[config.mk]
export PLATFORM = ihp-sg13g2
export DESIGN_NAME = coreport_debounce_flat
export DESIGN_NICKNAME = d
export VERILOG_FILES = /design/src/rtl/coreport_debounce_if.sv /design/src/rtl/coreport_debounce.sv /design/src/flat_wrapper.sv
export SDC_FILE = /design/constraint.sdc
export NUM_CORES = 1
export LEC_CHECK = 0
export BUFFER_PORTS_ARGS = -buffer_cell sg13g2_buf_2
export CORE_ASPECT_RATIO = 1.2
export CORE_MARGIN = 25
export CORE_UTILIZATION = 60
export DETAILED_ROUTE_END_ITERATION = 10
export HOLD_SLACK_MARGIN = 0.05
export PLACE_DENSITY = 0.91
export SLEW_MARGIN = 0
export SYNTH_ARGS = -nofsm -noshare
export SYNTH_HDL_FRONTEND = slang
export SYNTH_SLANG_ARGS = --single-unit
[constraint.sdc]
create_clock -name wb_clk -period 5 [get_ports wb_clk]
set_input_delay 0.75 -clock wb_clk [delete_from_list [all_inputs] [get_ports wb_clk]]
set_output_delay 0.75 -clock wb_clk [all_outputs]
set_load 0.01 [all_outputs]
[src/rtl/coreport_debounce_if.sv]
// coreport_debounce_if: raw pin inputs and conditioned level/event outputs of the debouncer
interface coreport_debounce_if #(
    parameter int WIDTH     = 8,
    parameter int CNT_WIDTH = 16
);
    logic [WIDTH-1:0]     pin_i;
    logic [CNT_WIDTH-1:0] threshold_i;
    logic [WIDTH-1:0]     bypass_i;
    logic [WIDTH-1:0]     level_o;
    logic [WIDTH-1:0]     rise_o;
    logic [WIDTH-1:0]     fall_o;
    logic                 change_o;
    modport master (output pin_i, threshold_i, bypass_i, input level_o, rise_o, fall_o, change_o);
    modport slave  (input pin_i, threshold_i, bypass_i, output level_o, rise_o, fall_o, change_o);
endinterface

[src/rtl/coreport_debounce.sv]
// coreport_debounce: per-pin synchroniser plus runtime-threshold debouncer with rise/fall pulses
module coreport_debounce #(
    parameter int               WIDTH         = 8,
    parameter int               SYNC_STAGES   = 2,
    parameter int               CNT_WIDTH     = 16,
    parameter logic [WIDTH-1:0] INITIAL_LEVEL = '0
) (
    input logic                wb_clk,
    input logic                wb_rst,
    coreport_debounce_if.slave bus
);
    localparam logic [CNT_WIDTH:0] ONE = (CNT_WIDTH+1)'(1);
    logic [WIDTH-1:0]                r_sync [SYNC_STAGES];
    logic [WIDTH-1:0][CNT_WIDTH-1:0] r_cnt;
    logic [WIDTH-1:0]                r_level, r_rise, r_fall;
    logic                            r_change;
    logic [WIDTH-1:0]                w_s, w_next, w_hit;
    logic [WIDTH-1:0][CNT_WIDTH-1:0] w_cnt_next;
    logic [CNT_WIDTH:0]              w_thr;
    assign w_s   = r_sync[SYNC_STAGES-1];
    // A zero threshold behaves as one so a disagreement always needs at least one edge
    assign w_thr = (bus.threshold_i == '0) ? ONE : {1'b0, bus.threshold_i};
    always_comb begin
        w_hit      = '0;
        w_next     = r_level;
        w_cnt_next = '0;
        for (int n = 0; n < WIDTH; n++) begin
            w_hit[n]      = ({1'b0, r_cnt[n]} + ONE) >= w_thr;
            w_next[n]     = (bus.bypass_i[n] || w_hit[n]) ? w_s[n] : r_level[n];
            w_cnt_next[n] = (bus.bypass_i[n] || w_s[n] == r_level[n] || w_hit[n]) ? '0 : r_cnt[n] + CNT_WIDTH'(1);
        end
    end
    always_ff @(posedge wb_clk) begin
        if (wb_rst) begin
            for (int i = 0; i < SYNC_STAGES; i++) r_sync[i] <= INITIAL_LEVEL;
            r_cnt    <= '0;
            r_level  <= INITIAL_LEVEL;
            r_rise   <= '0;
            r_fall   <= '0;
            r_change <= 1'b0;
        end else begin
            r_sync[0] <= bus.pin_i;
            for (int i = 1; i < SYNC_STAGES; i++) r_sync[i] <= r_sync[i-1];
            r_cnt    <= w_cnt_next;
            r_level  <= w_next;
            r_rise   <= w_next & ~r_level;
            r_fall   <= ~w_next & r_level;
            r_change <= |(w_next ^ r_level);
        end
    end
    assign bus.level_o  = r_level;
    assign bus.rise_o   = r_rise;
    assign bus.fall_o   = r_fall;
    assign bus.change_o = r_change;
endmodule

[src/flat_wrapper.sv]
// flat-port wrapper written by rule: the top's interface ports become plain ports
module coreport_debounce_flat 
#(
    parameter int               WIDTH         = 8,
    parameter int               SYNC_STAGES   = 2,
    parameter int               CNT_WIDTH     = 16,
    parameter logic [WIDTH-1:0] INITIAL_LEVEL = '0
)
  (wb_clk, wb_rst, bus_pin_i, bus_threshold_i, bus_bypass_i, bus_level_o, bus_rise_o, bus_fall_o, bus_change_o);
  coreport_debounce_if #(.WIDTH(WIDTH), .CNT_WIDTH(CNT_WIDTH)) bus_i ();
  input logic wb_clk;
  input logic wb_rst;
  input wire logic [$bits(bus_i.pin_i)-1:0] bus_pin_i;
  input wire logic [$bits(bus_i.threshold_i)-1:0] bus_threshold_i;
  input wire logic [$bits(bus_i.bypass_i)-1:0] bus_bypass_i;
  output wire logic [$bits(bus_i.level_o)-1:0] bus_level_o;
  output wire logic [$bits(bus_i.rise_o)-1:0] bus_rise_o;
  output wire logic [$bits(bus_i.fall_o)-1:0] bus_fall_o;
  output wire logic [$bits(bus_i.change_o)-1:0] bus_change_o;
  assign bus_i.pin_i = bus_pin_i;
  assign bus_i.threshold_i = bus_threshold_i;
  assign bus_i.bypass_i = bus_bypass_i;
  assign bus_level_o = bus_i.level_o;
  assign bus_rise_o = bus_i.rise_o;
  assign bus_fall_o = bus_i.fall_o;
  assign bus_change_o = bus_i.change_o;
  coreport_debounce #(.WIDTH(WIDTH), .SYNC_STAGES(SYNC_STAGES), .CNT_WIDTH(CNT_WIDTH), .INITIAL_LEVEL(INITIAL_LEVEL)) u_core (.wb_clk(wb_clk), .wb_rst(wb_rst), .bus(bus_i));
endmodule
[ihp-sg13g2_excerpts/config.mk]
# Excerpt of ihp-sg13g2/config.mk
# The design's config.mk overrides what is set with ?=.
export DONT_USE_CELLS += \
sg13g2_lgcp_1 \
sg13g2_sighold \
sg13g2_slgcp_1 \
sg13g2_dfrbp_2
export IO_PLACER_V ?= Metal2
export IO_PLACER_H ?= Metal3
export MIN_ROUTING_LAYER    ?= Metal2
export MAX_ROUTING_LAYER    ?= Metal5
[ihp-sg13g2_excerpts/tech.lef]
# Excerpt of ihp-sg13g2/lef/sg13g2_tech.lef
LAYER Metal1
  TYPE ROUTING ;
  DIRECTION HORIZONTAL ;
  PITCH 0.42 ;
  WIDTH 0.16 ;
END Metal1
LAYER Metal2
  TYPE ROUTING ;
  DIRECTION VERTICAL ;
  PITCH 0.48 ;
  WIDTH 0.20 ;
END Metal2
LAYER Metal3
  TYPE ROUTING ;
  DIRECTION HORIZONTAL ;
  PITCH 0.42 ;
  WIDTH 0.20 ;
END Metal3
LAYER Metal4
  TYPE ROUTING ;
  DIRECTION VERTICAL ;
  PITCH 0.48 ;
  WIDTH 0.20 ;
END Metal4
LAYER Metal5
  TYPE ROUTING ;
  DIRECTION HORIZONTAL ;
  PITCH 0.42 ;
  WIDTH 0.20 ;
END Metal5
# Excerpt of ihp-sg13g2/lef/sg13g2_stdcell.lef
SITE CoreSite
  CLASS CORE ;
  SIZE 0.48 BY 3.78 ;
END CoreSite
[ihp-sg13g2_excerpts/setRC.tcl]
# Excerpt of ihp-sg13g2/setRC.tcl
# Resistance in kohm and capacitance in pF, per um of wire. Final timing uses extracted values instead.
set_layer_rc -layer Metal2 -resistance 2.53519E-03 -capacitance 1.69121E-04
set_layer_rc -layer Metal3 -resistance 1.54329E-03 -capacitance 1.82832E-04
set_layer_rc -layer Metal4 -resistance 6.31424E-04 -capacitance 1.66454E-04
set_layer_rc -layer Metal5 -resistance 6.84051E-04 -capacitance 8.57431E-05
set_wire_rc -signal -resistance 2.07259E-03 -capacitance 1.73072E-04
set_wire_rc -clock -resistance 2.48603E-03 -capacitance 1.44812E-04
[ihp-sg13g2_excerpts/cells.lib]
/* An excerpt, not the whole library; the values are those that the flow read. Cells: for some kinds
   of gate, the type with the most total area after synthesis of the first run. Some cells of the
   worst setup path after synthesis of the first run are included. Some of that path's arcs have
   their delay table, in full. Of an arc's conditions, only those that set its delay on the path are
   kept. Further tables are examples, with their first few index points only. Other cells,
   attributes and tables are omitted. */
/* ihp-sg13g2/lib/sg13g2_stdcell_typ_1p20V_25C.lib */
library (sg13g2_stdcell_typ_1p20V_25C) {
  delay_model : table_lookup;
  capacitive_load_unit (1,pf);
  leakage_power_unit : "1pW";
  time_unit : "1ns";
  voltage_unit : "1V";
  input_threshold_pct_fall : 50;
  input_threshold_pct_rise : 50;
  nom_temperature : 25;
  nom_voltage : 1.2;
  output_threshold_pct_fall : 50;
  output_threshold_pct_rise : 50;
  slew_lower_threshold_pct_fall : 20;
  slew_lower_threshold_pct_rise : 20;
  slew_upper_threshold_pct_fall : 80;
  slew_upper_threshold_pct_rise : 80;
  operating_conditions (sg13g2_stdcell_typ_1p20V_25C) {
    process : 1;
    temperature : 25;
    voltage : 1.2;
  }
  power_lut_template (POWER_7x7ds1) {
    variable_1 : input_transition_time;
    variable_2 : total_output_net_capacitance;
  }
  lu_table_template (TIMING_DELAY_7x7ds1) {
    variable_1 : input_net_transition;
    variable_2 : total_output_net_capacitance;
  }
  power_lut_template (passive_POWER_7x1ds1) {
    variable_1 : input_transition_time;
  }
  cell (sg13g2_a221oi_1) {
    area : 14.5152;
    pin (Y) {
      direction : "output";
      function : "!((A1*A2)+(B1*B2)+C1)";
      max_capacitance : 0.3;
      timing () {
        related_pin : "B2";
        timing_sense : negative_unate;
        timing_type : combinational;
        when : "(A1 * !A2 * B1 * !C1)";
        cell_fall (TIMING_DELAY_7x7ds1) {
          index_1 ("0.0186, 0.0966, 0.174, 0.3294, 0.6408, 1.263, 2.5074");
          index_2 ("0.001, 0.0234, 0.039, 0.0648, 0.108, 0.18, 0.3");
          values ( \
            "0.0498867, 0.144557, 0.208951, 0.315094, 0.492748, 0.787983, 1.27972", \
            "0.0800068, 0.18212, 0.247017, 0.353326, 0.530963, 0.826473, 1.31815", \
            "0.100425, 0.214726, 0.282057, 0.389489, 0.567224, 0.862767, 1.35506", \
            "0.129374, 0.268733, 0.343758, 0.457696, 0.638548, 0.934714, 1.42675", \
            "0.1694, 0.353987, 0.444873, 0.575019, 0.771857, 1.07811, 1.5724", \
            "0.220905, 0.479876, 0.597688, 0.762222, 0.994104, 1.3355, 1.85523", \
            "0.286116, 0.650508, 0.818112, 1.03769, 1.33628, 1.75066, 2.34459" \
          );
        }
      }
    }
    pin (A1) {
      direction : "input";
      capacitance : 0.00296655;
      rise_capacitance : 0.00294125;
      fall_capacitance : 0.00299185;
    }
    pin (A2) {
      direction : "input";
      capacitance : 0.00300247;
      rise_capacitance : 0.00305076;
      fall_capacitance : 0.00295419;
    }
    pin (B1) {
      direction : "input";
      capacitance : 0.00292453;
      rise_capacitance : 0.00291621;
      fall_capacitance : 0.00293285;
    }
    pin (B2) {
      direction : "input";
      capacitance : 0.00302059;
      rise_capacitance : 0.00308525;
      fall_capacitance : 0.00295594;
    }
    pin (C1) {
      direction : "input";
      capacitance : 0.0028559;
      rise_capacitance : 0.00293337;
      fall_capacitance : 0.00277843;
    }
  }
  cell (sg13g2_dfrbpq_1) {
    area : 48.9888;
    cell_leakage_power : 510.516;
    pin (Q) {
      direction : "output";
      function : "IQ";
      max_capacitance : 0.3;
    }
    pin (CLK) {
      direction : "input";
      capacitance : 0.00276968;
      rise_capacitance : 0.00296935;
      fall_capacitance : 0.00253673;
      internal_power () {
        rise_power (passive_POWER_7x1ds1) {
          index_1 ("0.0186, 0.0966");
          values ( \
            "0.0110468, 0.0106605" \
          );
        }
      }
    }
    pin (D) {
      direction : "input";
      capacitance : 0.00141962;
      rise_capacitance : 0.00140953;
      fall_capacitance : 0.00142972;
    }
    pin (RESET_B) {
      direction : "input";
      capacitance : 0.00508666;
      rise_capacitance : 0.00509659;
      fall_capacitance : 0.00507838;
    }
    ff (IQ,IQN) {
      clear : "RESET_B'";
      clocked_on : "CLK";
      next_state : "D";
    }
  }
  cell (sg13g2_nand3b_1) {
    area : 12.7008;
    pin (Y) {
      direction : "output";
      function : "!(!A_N*B*C)";
      max_capacitance : 0.3;
      timing () {
        related_pin : "A_N";
        timing_sense : positive_unate;
        timing_type : combinational;
        cell_fall (TIMING_DELAY_7x7ds1) {
          index_1 ("0.0186, 0.0966, 0.174, 0.3294, 0.6408, 1.263, 2.5074");
          index_2 ("0.001, 0.0234, 0.039, 0.0648, 0.108, 0.18, 0.3");
          values ( \
            "0.0761481, 0.214057, 0.307378, 0.461502, 0.71923, 1.14883, 1.86472", \
            "0.107709, 0.245637, 0.339225, 0.493611, 0.751407, 1.18122, 1.89755", \
            "0.127132, 0.265134, 0.35891, 0.513288, 0.772956, 1.2013, 1.91731", \
            "0.155041, 0.292877, 0.386609, 0.541097, 0.799201, 1.22905, 1.94541", \
            "0.192686, 0.330485, 0.424028, 0.578499, 0.836764, 1.26663, 1.98261", \
            "0.239366, 0.381156, 0.473999, 0.627672, 0.88559, 1.31557, 2.03175", \
            "0.293573, 0.447047, 0.540555, 0.693723, 0.950757, 1.38022, 2.09688" \
          );
        }
      }
    }
    pin (A_N) {
      direction : "input";
      capacitance : 0.00222256;
      rise_capacitance : 0.00225252;
      fall_capacitance : 0.00219259;
    }
    pin (B) {
      direction : "input";
      capacitance : 0.00297309;
      rise_capacitance : 0.00307879;
      fall_capacitance : 0.00286738;
    }
    pin (C) {
      direction : "input";
      capacitance : 0.00298984;
      rise_capacitance : 0.00311115;
      fall_capacitance : 0.00286853;
    }
  }
  cell (sg13g2_nor2_1) {
    area : 7.2576;
    cell_leakage_power : 82.9235;
    pin (Y) {
      direction : "output";
      function : "!(A+B)";
      max_capacitance : 0.3;
      internal_power () {
        related_pin : "B";
        rise_power (POWER_7x7ds1) {
          index_1 ("0.0186, 0.0966, 0.174");
          index_2 ("0.001, 0.0234, 0.039");
          values ( \
            "0.00214703, 0.00254861, 0.00255102", \
            "0.00206685, 0.00230515, 0.00233929", \
            "0.00221496, 0.00228389, 0.00230219" \
          );
        }
      }
    }
    pin (A) {
      direction : "input";
      capacitance : 0.00304068;
      rise_capacitance : 0.00301218;
      fall_capacitance : 0.00306918;
    }
    pin (B) {
      direction : "input";
      capacitance : 0.00291906;
      rise_capacitance : 0.00299277;
      fall_capacitance : 0.00284534;
    }
  }
  cell (sg13g2_o21ai_1) {
    area : 9.072;
    cell_leakage_power : 126.64;
    pin (Y) {
      direction : "output";
      function : "!((A1+A2)*B1)";
      max_capacitance : 0.3;
    }
    pin (A1) {
      direction : "input";
      capacitance : 0.00337155;
      rise_capacitance : 0.00346418;
      fall_capacitance : 0.00327892;
    }
    pin (A2) {
      direction : "input";
      capacitance : 0.0033406;
      rise_capacitance : 0.00352754;
      fall_capacitance : 0.00315366;
    }
    pin (B1) {
      direction : "input";
      capacitance : 0.00320963;
      rise_capacitance : 0.00329962;
      fall_capacitance : 0.00311964;
    }
  }
  cell (sg13g2_xnor2_1) {
    area : 14.5152;
    cell_leakage_power : 194.767;
    pin (Y) {
      direction : "output";
      function : "!(A^B)";
      max_capacitance : 0.3;
    }
    pin (A) {
      direction : "input";
      capacitance : 0.00562179;
      rise_capacitance : 0.00565498;
      fall_capacitance : 0.0055886;
    }
    pin (B) {
      direction : "input";
      capacitance : 0.00508831;
      rise_capacitance : 0.00510961;
      fall_capacitance : 0.00506701;
    }
  }
}
# Word level (Yosys, flattened, before mapping)
# Memories as Yosys holds them, arrays and structs flattened.
# Index checks and enable logic that the tools add are counted.
# classes
n_addsub,16
order_cmp,8
eq_ne,8
muxes,14
n_bitwise,7
reduce_logical,34
# ops
cell,n
$add A16 B1 Y17 const B,8
$ge A17 B17 Y1,8
$add A16 B1 Y16 const B,8
$logic_or A1 B1 Y1,24
$and A8 B8 Y8,2
$logic_not A16 Y1,1
$mux W16,1
$mux W8,2
$not A8 Y8,2
$reduce_or A2 Y1,8
$mux W1,11
$eq A1 B1 Y1,8
$reduce_or A8 Y1,1
$xor A8 B8 Y8,1
$or A1 B1 Y1,2
# word_totals
regBits,153
ramBits,16
output_inout_bits,25
word_cells,100
memories,1
# mem_list
name,words,word_bits,read_ports,rd_clocked_by_memory_dff,write_ports,line_no,text
u_core.r_sync,2,8,2,0,2,coreport_debounce.sv:13,logic [WIDTH-1:0] r_sync [SYNC_STAGES];

# Depth between registers and ports, before layout
# Gate-level depths: netlist of the first run.
# logic_depth
word_depth,7
ltp_mapped,16
mapped_depth_nobuf,10

# Least setup slack after synthesis of the first run
# OpenSTA, ideal clock, no wires.
# synth_path
path_kind,in2reg
from,input port bus_threshold_i[11]
to,register u_core.r_cnt[59] (netlist name)
setup_ns,0.120
arrival_ns,2.299
t_required_ns,4.880
setup_slack_ns,2.581
path_stages,14
path_buffers,4
path_cell_list,buf_1 -> or4_1 -> nor4_2 -> a21o_1 -> buf_1 -> a221oi_1 -> or3_1 -> a21o_1 -> a221oi_1 -> o21ai_1 -> nand3b_1 -> buf_4 -> buf_8 -> nor2_2
# synth_via
elab_chain_cells,5
# synth_rtl
item,line_no,text
from (decl),flat_wrapper.sv:14,input wire logic [$bits(bus_i.threshold_i)-1:0] bus_threshold_i;
$logic_not A16 Y1,coreport_debounce.sv:22,"assign w_thr = (bus.threshold_i == '0) ? ONE : {1'b0, bus.threshold_i};"
$mux W16 (*),coreport_debounce.sv:22,
$ge A17 B17 Y1 (*),coreport_debounce.sv:28,"w_hit[n] = ({1'b0, r_cnt[n]} + ONE) >= w_thr;"
$logic_or A1 B1 Y1 (*),coreport_debounce.sv:30,w_cnt_next[n] = (bus.bypass_i[n] || w_s[n] == r_level[n] || w_hit[n]) ? '0 : r_cnt[n] + CNT_WIDTH'(1);
$reduce_or A2 Y1 (no source line) (*),n/a,
to (signal assigned),coreport_debounce.sv:44,r_cnt <= w_cnt_next;
to (decl),coreport_debounce.sv:14,logic [WIDTH-1:0][CNT_WIDTH-1:0] r_cnt;
# Every way passes the cells marked *; elsewhere a longest branch is shown, timed or not.
# A chain may end at the register's enable or synchronous reset.

# Final worst setup path of the first run
# layout_path
from,register u_core.r_cnt[51] (netlist name)
to,register u_core.r_cnt[52] (netlist name)
# layout_via
elab_chain_cells,4
elab_cells_between_ends,5
classes_between,add/sub (2); order compare (1); reduce/logical (2)
# layout_rtl
item,line_no
$add A16 B1 Y17,coreport_debounce.sv:28
$ge A17 B17 Y1,coreport_debounce.sv:28
$logic_or A1 B1 Y1,coreport_debounce.sv:30
$reduce_or A2 Y1 (no source line),n/a
# Parallel ways exist; a longest one is shown, timed or not.

# The excerpt's cells in the synthesized netlist of the first run
# synth_cells_by_type
cell,n,total_area_um2
dfrbpq_1,169,8279.1
nor2_1,222,1611.2
xnor2_1,100,1451.5
o21ai_1,133,1206.6
a221oi_1,51,740.3
nand3b_1,7,88.9
types not in the excerpt (35),1116,11374.4
all cells,1798,24751.9

# Worst setup path after synthesis of the first run, arc by arc
# OpenSTA, ideal clock, no wires.
# synth_path_start
path_kind,in2reg
input_arrival_ns,0.7500
# synth_arcs
cell,arc,edge_in_out,in_slew_ns,fanout,load_cap_pF,cell_delay_ns,out_arrival_ns
buf_1,A to X,fall to fall,0.0000,7,0.0194,0.0899,0.8399
or4_1,B to X,fall to fall,0.0679,1,0.0054,0.2150,1.0549
nor4_2,D to Y,fall to rise,0.0496,2,0.0060,0.1020,1.1569
a21o_1,A2 to X,rise to rise,0.1141,1,0.0023,0.1275,1.2844
buf_1,A to X,rise to rise,0.0271,4,0.0122,0.0862,1.3706
a221oi_1,B2 to Y,rise to fall,0.0594,1,0.0025,0.0722,1.4428
or3_1,B to X,fall to fall,0.0704,2,0.0057,0.1626,1.6054
a21o_1,A1 to X,fall to fall,0.0425,1,0.0029,0.1067,1.7121
a221oi_1,B1 to Y,fall to rise,0.0274,1,0.0035,0.1212,1.8333
o21ai_1,A2 to Y,rise to fall,0.1145,3,0.0101,0.1099,1.9432
nand3b_1,A_N to Y,fall to fall,0.0790,1,0.0036,0.1162,2.0595
buf_4,A to X,fall to fall,0.0633,7,0.0268,0.1019,2.1614
buf_8,A to X,fall to fall,0.0365,10,0.0578,0.0916,2.2530
nor2_2,A to Y,fall to rise,0.0374,1,0.0014,0.0463,2.2993
# synth_path_end
arrival_ns,2.2993
t_required_ns,4.8799
setup_slack_ns,2.5806

==> results.ini, run 1 <==
[run_status]
outcome = complete, but fails checks
violations = max-fanout violations

[floorplanning]
rows = 58
die_y_um = 272.5
start_util_pct = 61.10
die-area_mm2 = 0.06415
nWellTaps = 0
chipWidth_um = 235.4
core-area_mm2 = 0.04052
ios = 59

[synth]
synth.ff_latch_count = 169
post-synth-top-count-cell = nor2_1
yosysWarnings = 1
ys.flop_type = dfrbpq_1
syn_area_mm2 = 0.02475
synth.area.top_cells = dfrbpq_1, nor2_1, xnor2_1
yosys.area.top_type = dfrbpq_1
yosysTopAreaCellShare_pct = 33.45
syn_inst = 1798
postSynthAreaPerCell_um2 = 13.77
synthDistinctLibCells = 41
synth_common_cells = nor2_1, dfrbpq_1, o21ai_1, buf_1, a21oi_1
synth-seq-area-share_pct = 33.45

[clock_tree]
clk_pin_slew_ps = 30
postCtsHoldBufs = 0
root_buffer = buf_8
h-tree-depth = 5
clkLatencyLatePin_ps = 370
cts_setup_buffers = 0
cts_buffers = 49
clock_sinks = 169
cts.path.max_buffers = 3
post_cts_resized = 0
cts_tree = built

[worst_setup_path]
r2r_start = u_core.r_cnt[51]$_SDFF_PP0_
ff2ff_path_depth = 13
cp.arrival_ps = 3110
cp_slowest_cell = nand4_1
crit_path_end_kind = register
rr_endpoint = u_core.r_cnt[52]$_SDFF_PP0_
rrSetupSlack_ps = 2130
crit_path_start_kind = register
cp_cell_sequence = nand4_1 > nor4_2 > buf_1 > nand4_1 > nor3_2 > or3_2 > nor2_1 > a221oi_1 > o21ai_1 > nand3b_1 > buf_1 > buf_1 > nor2_1
worstPathRequired_ps = 5240
cp_slowest_stage_delay_ps = 450
path_class = register to register
cp_max_fo = 8
cp_common_cell = buf_1

[global_routing]
grt_pass1_vias = 11370
grt_overflow = 0
antenna_found_initial = 0
grt_use_total_pct = 9.529
grt_pass1_wl_um = 74100
grt_max_degree = 17

[pwr]
switching_share_pct = 16.87
p_switching_uw = 580.6
pwr-share-clk_pct = 41.2
ir_drop_uv = 3154
combPwrFrac_pct = 5.1
p_int_uw = 2859
power.leakage_uw = 1.049
p_seq_share_pct = 53.7
p_per_area_mw_per_mm2 = 132.2
fin_total_pwr_uw = 3441

[route]
drc_errors = 0
wl_metal3_um = 16750
metal2_length_um = 24770
wl_per_cell_um = 23.86
drt.antenna.violating_nets = 0
wl_um = 46150
vias_per_cell = 6.512
first_pass_iters = 5
via_count = 12600
routed-wl-metal4_um = 4576
drt-initial-drc-count = 1032

[sta]
worst_clock_skew_ps = 8.483
tightest_slew_ps = 517.7
fin_crit_sh_pct = 57.31
rsz0062_at_grt = false
drv_fanout = 1
drv_slew = 0
tns_ps = 0
timing.hold.ws_ps = 253.0
setup_viol = 0
relSlewSlack_pct = 79.36
final_hold_viol_count = 0
period_minus_slack_ps = 2866
max_freq_mhz = 349.0

[cells_and_area]
layout.nets = 1961
diodes = 0
drive_gt1_share_pct = 8.014
n_fill_cell = 1977
fin_util_pct = 64.23
syn2layout_area_growth_pct = 5.131
finalInstanceArea_mm2 = 0.02602

[worst_hold_path]
hold_end = u_core.r_sync[0][11]$_SDFF_PP0_
hp-start = u_core.r_sync[0][3]$_SDFF_PP0_
hold_path_class = register to register
holdPathStages = 1

[placed_design]
io_buffers = 58
dpl.hpwl_um = 35470
place_congestion = 0.5076
placed_area_mm2 = 0.02447

[run]
maxCapViolations = 0

-- worst max path at each step --
| stage | start | to | slack, ps | cells past startpoint |
|---|---|---|---|---|
| finish | u_core.r_cnt[51]$_SDFF_PP0_ | u_core.r_cnt[52]$_SDFF_PP0_ | 2130 | 13 |
| global route | u_core.r_cnt[51]$_SDFF_PP0_ | u_core.r_cnt[52]$_SDFF_PP0_ | 1840 | 13 |
| CTS | u_core.r_cnt[51]$_SDFF_PP0_ | u_core.r_cnt[52]$_SDFF_PP0_ | 2110 | 13 |
| detailed placement | bus_threshold_i[2] | u_core.r_cnt[66]$_SDFF_PP0_ | 1850 | 14 |
| global placement | bus_threshold_i[2] | u_core.r_cnt[50]$_SDFF_PP0_ | 1940 | 14 |
| floorplan | bus_threshold_i[11] | u_core.r_cnt[59]$_SDFF_PP0_ | 2580 | 14 |
-- worst max-delay path: cells and delay by family, from the launching register on --
family	cells	cell delay, ps
compound gates	2	340
flops	1	260
simple gates	8	1470
buf+inv	3	660
-- area by class of cell --
| cell class | count | area [µm²] | share of cell area (%) |
|---|---|---|---|
| clock buffer | 49 | 1504 | 5.780 |
| multi-input combinational | 1283 | 13170 | 50.60 |
| inverter | 89 | 486.3 | 1.869 |
| tie | 169 | 1227 | 4.713 |
| sequential | 169 | 8279 | 31.81 |
| timing repair buffer | 166 | 1310 | 5.034 |
| clock inverter | 9 | 48.99 | 0.1882 |
-- state kept, by name, indices dropped and copies added, names as in the netlist --
| name | cells |
|---|---|
| u_core.r_cnt | 128 |
| u_core.bus.level_o | 8 |
| u_core.bus.change_o | 1 |
| u_core.bus.fall_o | 8 |
| u_core.bus.rise_o | 8 |
| u_core.r_sync | 16 |
-- layer usage --
layer	up-vias	global-route usage [%]	share of wire, %
Metal1	6268	-	-
Metal2	5569	26.92	54
Metal4	9	0.8003	9.9
Metal5	-	0	0.12
Metal3	749	12.13	36
-- cells in the final DEF (no fill, tap or decap), types with 42 or more instances in the layout --
master	netlist	layout
nor2_1	222	222
dfrbpq_1	169	169
tiehi	1	169
o21ai_1	133	133
buf_1	110	108
a21oi_1	107	107
nand2_1	101	101
xnor2_1	100	100
inv_1	88	97
nand2b_1	65	65
nand3_1	58	58
buf_2	82	58
a22oi_1	51	51
a221oi_1	51	51
nor2b_1	45	45
and2_1	42	42
-- through the flow --
| stage | std cells | worst slack, ps |
|---|---|---|
| finish | 1934 | 2134 |
| floorplan | 1966 | 2581 |
| CTS | 1934 | 2106 |
| detailed placement | 1876 | 1853 |
| global route | 1934 | 1839 |
| global placement | 1876 | 1937 |
-- kinds of logic after synthesis --
kind of cell / count (synthesis) / synth area share, %
compound gates: 378 / 15.88
xor+xnor: 126 / 7.389
buf+inv: 345 / 13.33
flops: 169 / 33.45
mux: 34 / 2.507
other cells: 1 / 0.02932
simple gates: 745 / 27.42
-- power groups by stage --
stage | clock [µW] | combinational (µW) | sequential, µW
finish | 1420 | 177 | 1850
global route | 1490 | 197 | 1850
CTS | 1430 | 172 | 1850
detailed placement | 0 | 169 | 1860
global placement | 0 | 163 | 1860
floorplan | 0 | 134 | 1860
(Power assumes the default switching activity.)
==> run 2, diff against run 1 <==
- clock period: 5 -> 2.9 ns (I/O delays scaled with it)
==> results.ini, run 2 (synthesis gave the netlist of run 1 again) <==
[clock_tree]
root_buffer = buf_8
h-tree-depth = 5
clock_sinks = 169
clkLatencyLatePin_ps = 380
postCtsHoldBufs = 0
cts_setup_buffers = 0
cts_tree = built
cts.path.max_buffers = 3
cts_buffers = 49
post_cts_resized = 0
clk_pin_slew_ps = 30

[sta]
tns_ps = 0
final_hold_viol_count = 0
rsz0062_at_grt = false
period_minus_slack_ps = 2662
drv_slew = 0
fin_ws_ps = 237.9
fin_crit_sh_pct = 91.80
setup_viol = 0
relSlewSlack_pct = 83.54
tightest_slew_ps = 412.8
timing.hold.ws_ps = 217.2
drv_fanout = 1
max_freq_mhz = 375.6
worst_clock_skew_ps = 15.52

[route]
first_pass_iters = 5
via_count = 12570
vias_per_cell = 6.466
drc_errors = 0
wl_um = 47120
wl_per_cell_um = 24.24
drt.antenna.violating_nets = 0
drt-initial-drc-count = 1224

[cells_and_area]
finalInstanceArea_mm2 = 0.02612
fin_util_pct = 64.46
mostFrequentLayoutCells = nor2_1, dfrbpq_1, tiehi, o21ai_1
drive_gt1_share_pct = 8.539
largest_reg_flops = 128
largest-register = u_core.r_cnt
top_regs = u_core.r_cnt: 128 flops, u_core.r_sync: 16 flops
layout.nets = 1971
diodes = 0
final_common_cell = nor2_1
syn2layout_area_growth_pct = 5.505

[global_routing]
grt.busiest_layer = Metal2
grt_use_metal2_pct = 26.46
grt_pass1_vias = 11480
grt_overflow = 0
gr-usage-metal4_pct = 1.005
grt_max_degree = 17
antenna_found_initial = 0
metal3_usage_pct = 12.75
grt_pass1_wl_um = 74590
grt_use_total_pct = 9.649

[worst_hold_path]
hold_end = u_core.r_sync[0][6]$_SDFF_PP0_
holdPathStages = 2
hp-start = bus_pin_i[6]
hold_path_class = primary input to register

[pwr]
p_per_area_mw_per_mm2 = 227.1
ir_drop_uv = 6767
power.leakage_uw = 1.048

[worst_setup_path]
cp_max_fo = 8
cp.arrival_ps = 2910
worstPathRequired_ps = 3150
ff2ff_path_depth = 12
rrSetupSlack_ps = 240
r2r_start = u_core.r_cnt[66]$_SDFF_PP0_
crit_path_start_kind = register
path_class = register to register
rr_endpoint = u_core.r_cnt[69]$_SDFF_PP0_
crit_path_end_kind = register

[floorplanning]
nWellTaps = 0
core-area_mm2 = 0.04052
rows = 58
start_util_pct = 61.10
die_y_um = 272.5
ios = 59
die-area_mm2 = 0.06415
chipWidth_um = 235.4

[run_status]
violations = max-fanout violations
outcome = complete, but fails checks

[placed_design]
place_congestion = 0.5037
dpl.hpwl_um = 36730
placed_area_mm2 = 0.02456
io_buffers = 58
post-place-ws_ps = 216.2

[run]
maxCapViolations = 0

[run 2: changes by cell type in the layout (fill, tap and decap cells not counted)]
cell,delta
buf_1,-1
buf_2,+11
[run 2: power breakdown]
| part | internal (µW) | total (µW) | switching, µW |
|---|---|---|---|
| Clock | 1650 | 2430 | 788 |
| Combinational | 109 | 310 | 200 |
| Sequential | 3180 | 3190 | 8.19 |
[run 2: cell type report]
cell class              count  area (µm²)
repair buffers            176        1403
tie cells                 169        1227
fillers                  1970       14400
multi-input cells        1283       13170
clock inverters             9       48.99
clock buffers              49        1504
flip-flops and latches    169        8279
inverters                  89       486.3
[run 2: critical path, stage by stage (launching register included)]
cell and delay, ps:
dfrbpq_1 260, and4_1 310, nand4_1 340, buf_1 210, nor3_2 200, a21o_1 160
a221oi_1 80, o21ai_1 140, o21ai_1 120, nor2_2 120, nand3_1 300, buf_2 210
nor2_1 80
[run 2: routing by layer]
layer | share of wire [%] | routed length (µm) | vias to the layer above
Metal5 | 0.14 | 67 | -
Metal3 | 38 | 17800 | 707
Metal1 | - | - | 6293
Metal2 | 53 | 24980 | 5559
Metal4 | 9.1 | 4279 | 11
[run 2: per-stage QoR]
step | total power (µW) | instances
after CTS | 5936 | 1944
after floorplan | 3441 | 1966
final | 5930 | 1944
after detailed placement | 3512 | 1886
after global placement | 3499 | 1886
after global routing | 6091 | 1944
[run 2: worst max path at each step]
stage	start	end	slack (ps)	cells after the start
floorplan	bus_threshold_i[11]	u_core.r_cnt[59]$_SDFF_PP0_	800	14
global placement	bus_threshold_i[11]	u_core.r_cnt[68]$_SDFF_PP0_	310	12
detailed placement	bus_threshold_i[2]	u_core.r_cnt[69]$_SDFF_PP0_	220	14
CTS	u_core.r_cnt[66]$_SDFF_PP0_	u_core.r_cnt[69]$_SDFF_PP0_	280	12
global route	u_core.r_cnt[66]$_SDFF_PP0_	u_core.r_cnt[70]$_SDFF_PP0_	10	12
finish	u_core.r_cnt[66]$_SDFF_PP0_	u_core.r_cnt[69]$_SDFF_PP0_	240	12
==> run 3, diff against run 2 <==
- PLACE_DENSITY: 0.91 -> 0.83
- SETUP_SLACK_MARGIN: default -> 0.3
==> results.ini, run 3 (synthesis gave the netlist of run 1 again) <==
[sta]
tightest_slew_ps = 380.5
rsz0062_at_grt = false
relSlewSlack_pct = 84.82
max_freq_mhz = 409.9
worst_clock_skew_ps = 21.98
period_minus_slack_ps = 2440
final_hold_viol_count = 0
drv_fanout = 1
setup_viol = 0
tns_ps = 0
drv_slew = 0
timing.hold.ws_ps = 203.8
fin_crit_sh_pct = 84.12

[global_routing]
metal3_usage_pct = 12.80
grt_use_total_pct = 9.517
grt_max_degree = 17
antenna_found_initial = 0
grt_pass1_wl_um = 73580
grt_pass1_vias = 11380
grt.busiest_layer = Metal2
grt_use_metal2_pct = 26.37
gr-usage-metal4_pct = 0.4309
grt_overflow = 0

[run_status]
violations = max-fanout violations
outcome = complete, but fails checks

[placed_design]
placed_area_mm2 = 0.02458
place_congestion = 0.4869
dpl.hpwl_um = 36380
io_buffers = 58

[worst_setup_path]
cp.arrival_ps = 2680
path_buf_inv = 3
path_delay_family = simple AND/OR/NAND/NOR gates
r2r_start = u_core.r_cnt[99]$_SDFF_PP0_
cp_common_cell = o21ai_1
crit_path_end_kind = register
rrSetupSlack_ps = 460
ff2ff_path_depth = 13
rr_endpoint = u_core.r_cnt[100]$_SDFF_PP0_
crit_path_start_kind = register
worstPathRequired_ps = 3140
cp_slowest_cell = or3_2
cp_max_fo = 8
cp_slowest_stage_delay_ps = 270
cp_cell_sequence = buf_1 > and2_1 > and2_1 > mux2_1 > or4_2 > o21ai_1 > a221oi_1 > buf_2 > o21ai_1 > o21ai_1 > or3_2 > buf_4 > nor2_1
path_class = register to register

[route]
drc_errors = 0
drt-initial-drc-count = 1012
wl_per_cell_um = 23.85
first_pass_iters = 6
vias_per_cell = 6.374
wl_um = 46890
via_count = 12530
drt.antenna.violating_nets = 0

[pwr]
switching_share_pct = 16.94
p_per_area_mw_per_mm2 = 225.7
power.leakage_uw = 1.027
p_seq_share_pct = 53.6
fin_total_pwr_uw = 5943
p_switching_uw = 1007
pwr-share-clk_pct = 41.2
p_int_uw = 4936
combPwrFrac_pct = 5.2
ir_drop_uv = 3301

[cells_and_area]
syn2layout_area_growth_pct = 6.391
top_regs = u_core.r_cnt: 128 flops, u_core.r_sync: 16 flops
largest_reg_flops = 128
mostFrequentLayoutCells = nor2_1, dfrbpq_1, tiehi, o21ai_1, buf_1
largest-register = u_core.r_cnt
finalInstanceArea_mm2 = 0.02634
fin_util_pct = 65.00
layout.nets = 1993
drive_gt1_share_pct = 8.901
final_common_cell = nor2_1
diodes = 0
n_fill_cell = 1997

[clock_tree]
root_buffer = buf_8
cts_buffers = 49
cts_tree = built
clock_sinks = 169
clkLatencyLatePin_ps = 390
h-tree-depth = 5
clk_pin_slew_ps = 30
cts.path.max_buffers = 3
postCtsHoldBufs = 0

[worst_hold_path]
hold_path_class = primary input to register
hold_end = u_core.r_sync[0][0]$_SDFF_PP0_
holdPathStages = 2
hp-start = bus_pin_i[0]

[floorplanning]
start_util_pct = 61.10
core-area_mm2 = 0.04052
rows = 58
chipWidth_um = 235.4
nWellTaps = 0
ios = 59
die_y_um = 272.5
die-area_mm2 = 0.06415

[run]
maxCapViolations = 0

-- run 3: layout make-up --
| class | count | area, µm² | share of cell area, % |
|---|---|---|---|
| tie | 169 | 1227 | 4.657 |
| sequential | 169 | 8279 | 31.44 |
| timing repair buffer | 198 | 1620 | 6.152 |
| clock buffer | 49 | 1504 | 5.711 |
| multi-input combinational | 1283 | 13170 | 50.01 |
| inverter | 89 | 486.3 | 1.846 |
| clock inverter | 9 | 48.99 | 0.1860 |
-- run 3: how the worst max path moves through the flow --
stage                                            from                      endpoint  slack [ps]  depth (start not counted)
after global placement             bus_threshold_i[4]  u_core.r_cnt[114]$_SDFF_PP0_         290                         13
after floorplan                   bus_threshold_i[11]   u_core.r_cnt[59]$_SDFF_PP0_         800                         14
after detailed placement           bus_threshold_i[4]  u_core.r_cnt[112]$_SDFF_PP0_         210                         13
after CTS                 u_core.r_cnt[96]$_SDFF_PP0_  u_core.r_cnt[100]$_SDFF_PP0_         330                         12
final                     u_core.r_cnt[99]$_SDFF_PP0_  u_core.r_cnt[100]$_SDFF_PP0_         460                         13
after global routing      u_core.r_cnt[96]$_SDFF_PP0_  u_core.r_cnt[100]$_SDFF_PP0_         280                         14
-- run 3: worst reg2reg max path: cells and delay by family (launching register included) --
family                 cells  stage delay [ps]
multiplexers               1              180
AO/OA/AOI/OAI              4              550
AND/OR/NAND/NOR            5              880
buffers and inverters      3              450
flip-flops                 1              240
-- run 3: through the flow --
step / worst slack, ps / instances
finish: 460.4 / 1966
global route: 275.6 / 1966
CTS: 327.8 / 1945
detailed placement: 214.6 / 1887
global placement: 292.4 / 1887
floorplan: 795.6 / 1966
-- run 3: metal layers --
metal	vias up	wire length, µm
Metal5	-	39
Metal4	8	3304
Metal3	608	17700
Metal2	5586	25840
Metal1	6330	-
-- run 3: power groups by stage --
stage | Combinational, µW | Sequential [µW] | Clock, µW
after floorplan | 230 | 3210 | 0
after global placement | 287 | 3210 | 0
after detailed placement | 296 | 3210 | 0
after CTS | 299 | 3190 | 2470
after global routing | 344 | 3190 | 2580
final | 310 | 3190 | 2450
-- run 3: repair_timing --
action                     in CTS  in global routing
setup buffers                   0                 21
setup endpoints to repair       0                 70
resized for setup               0                  2
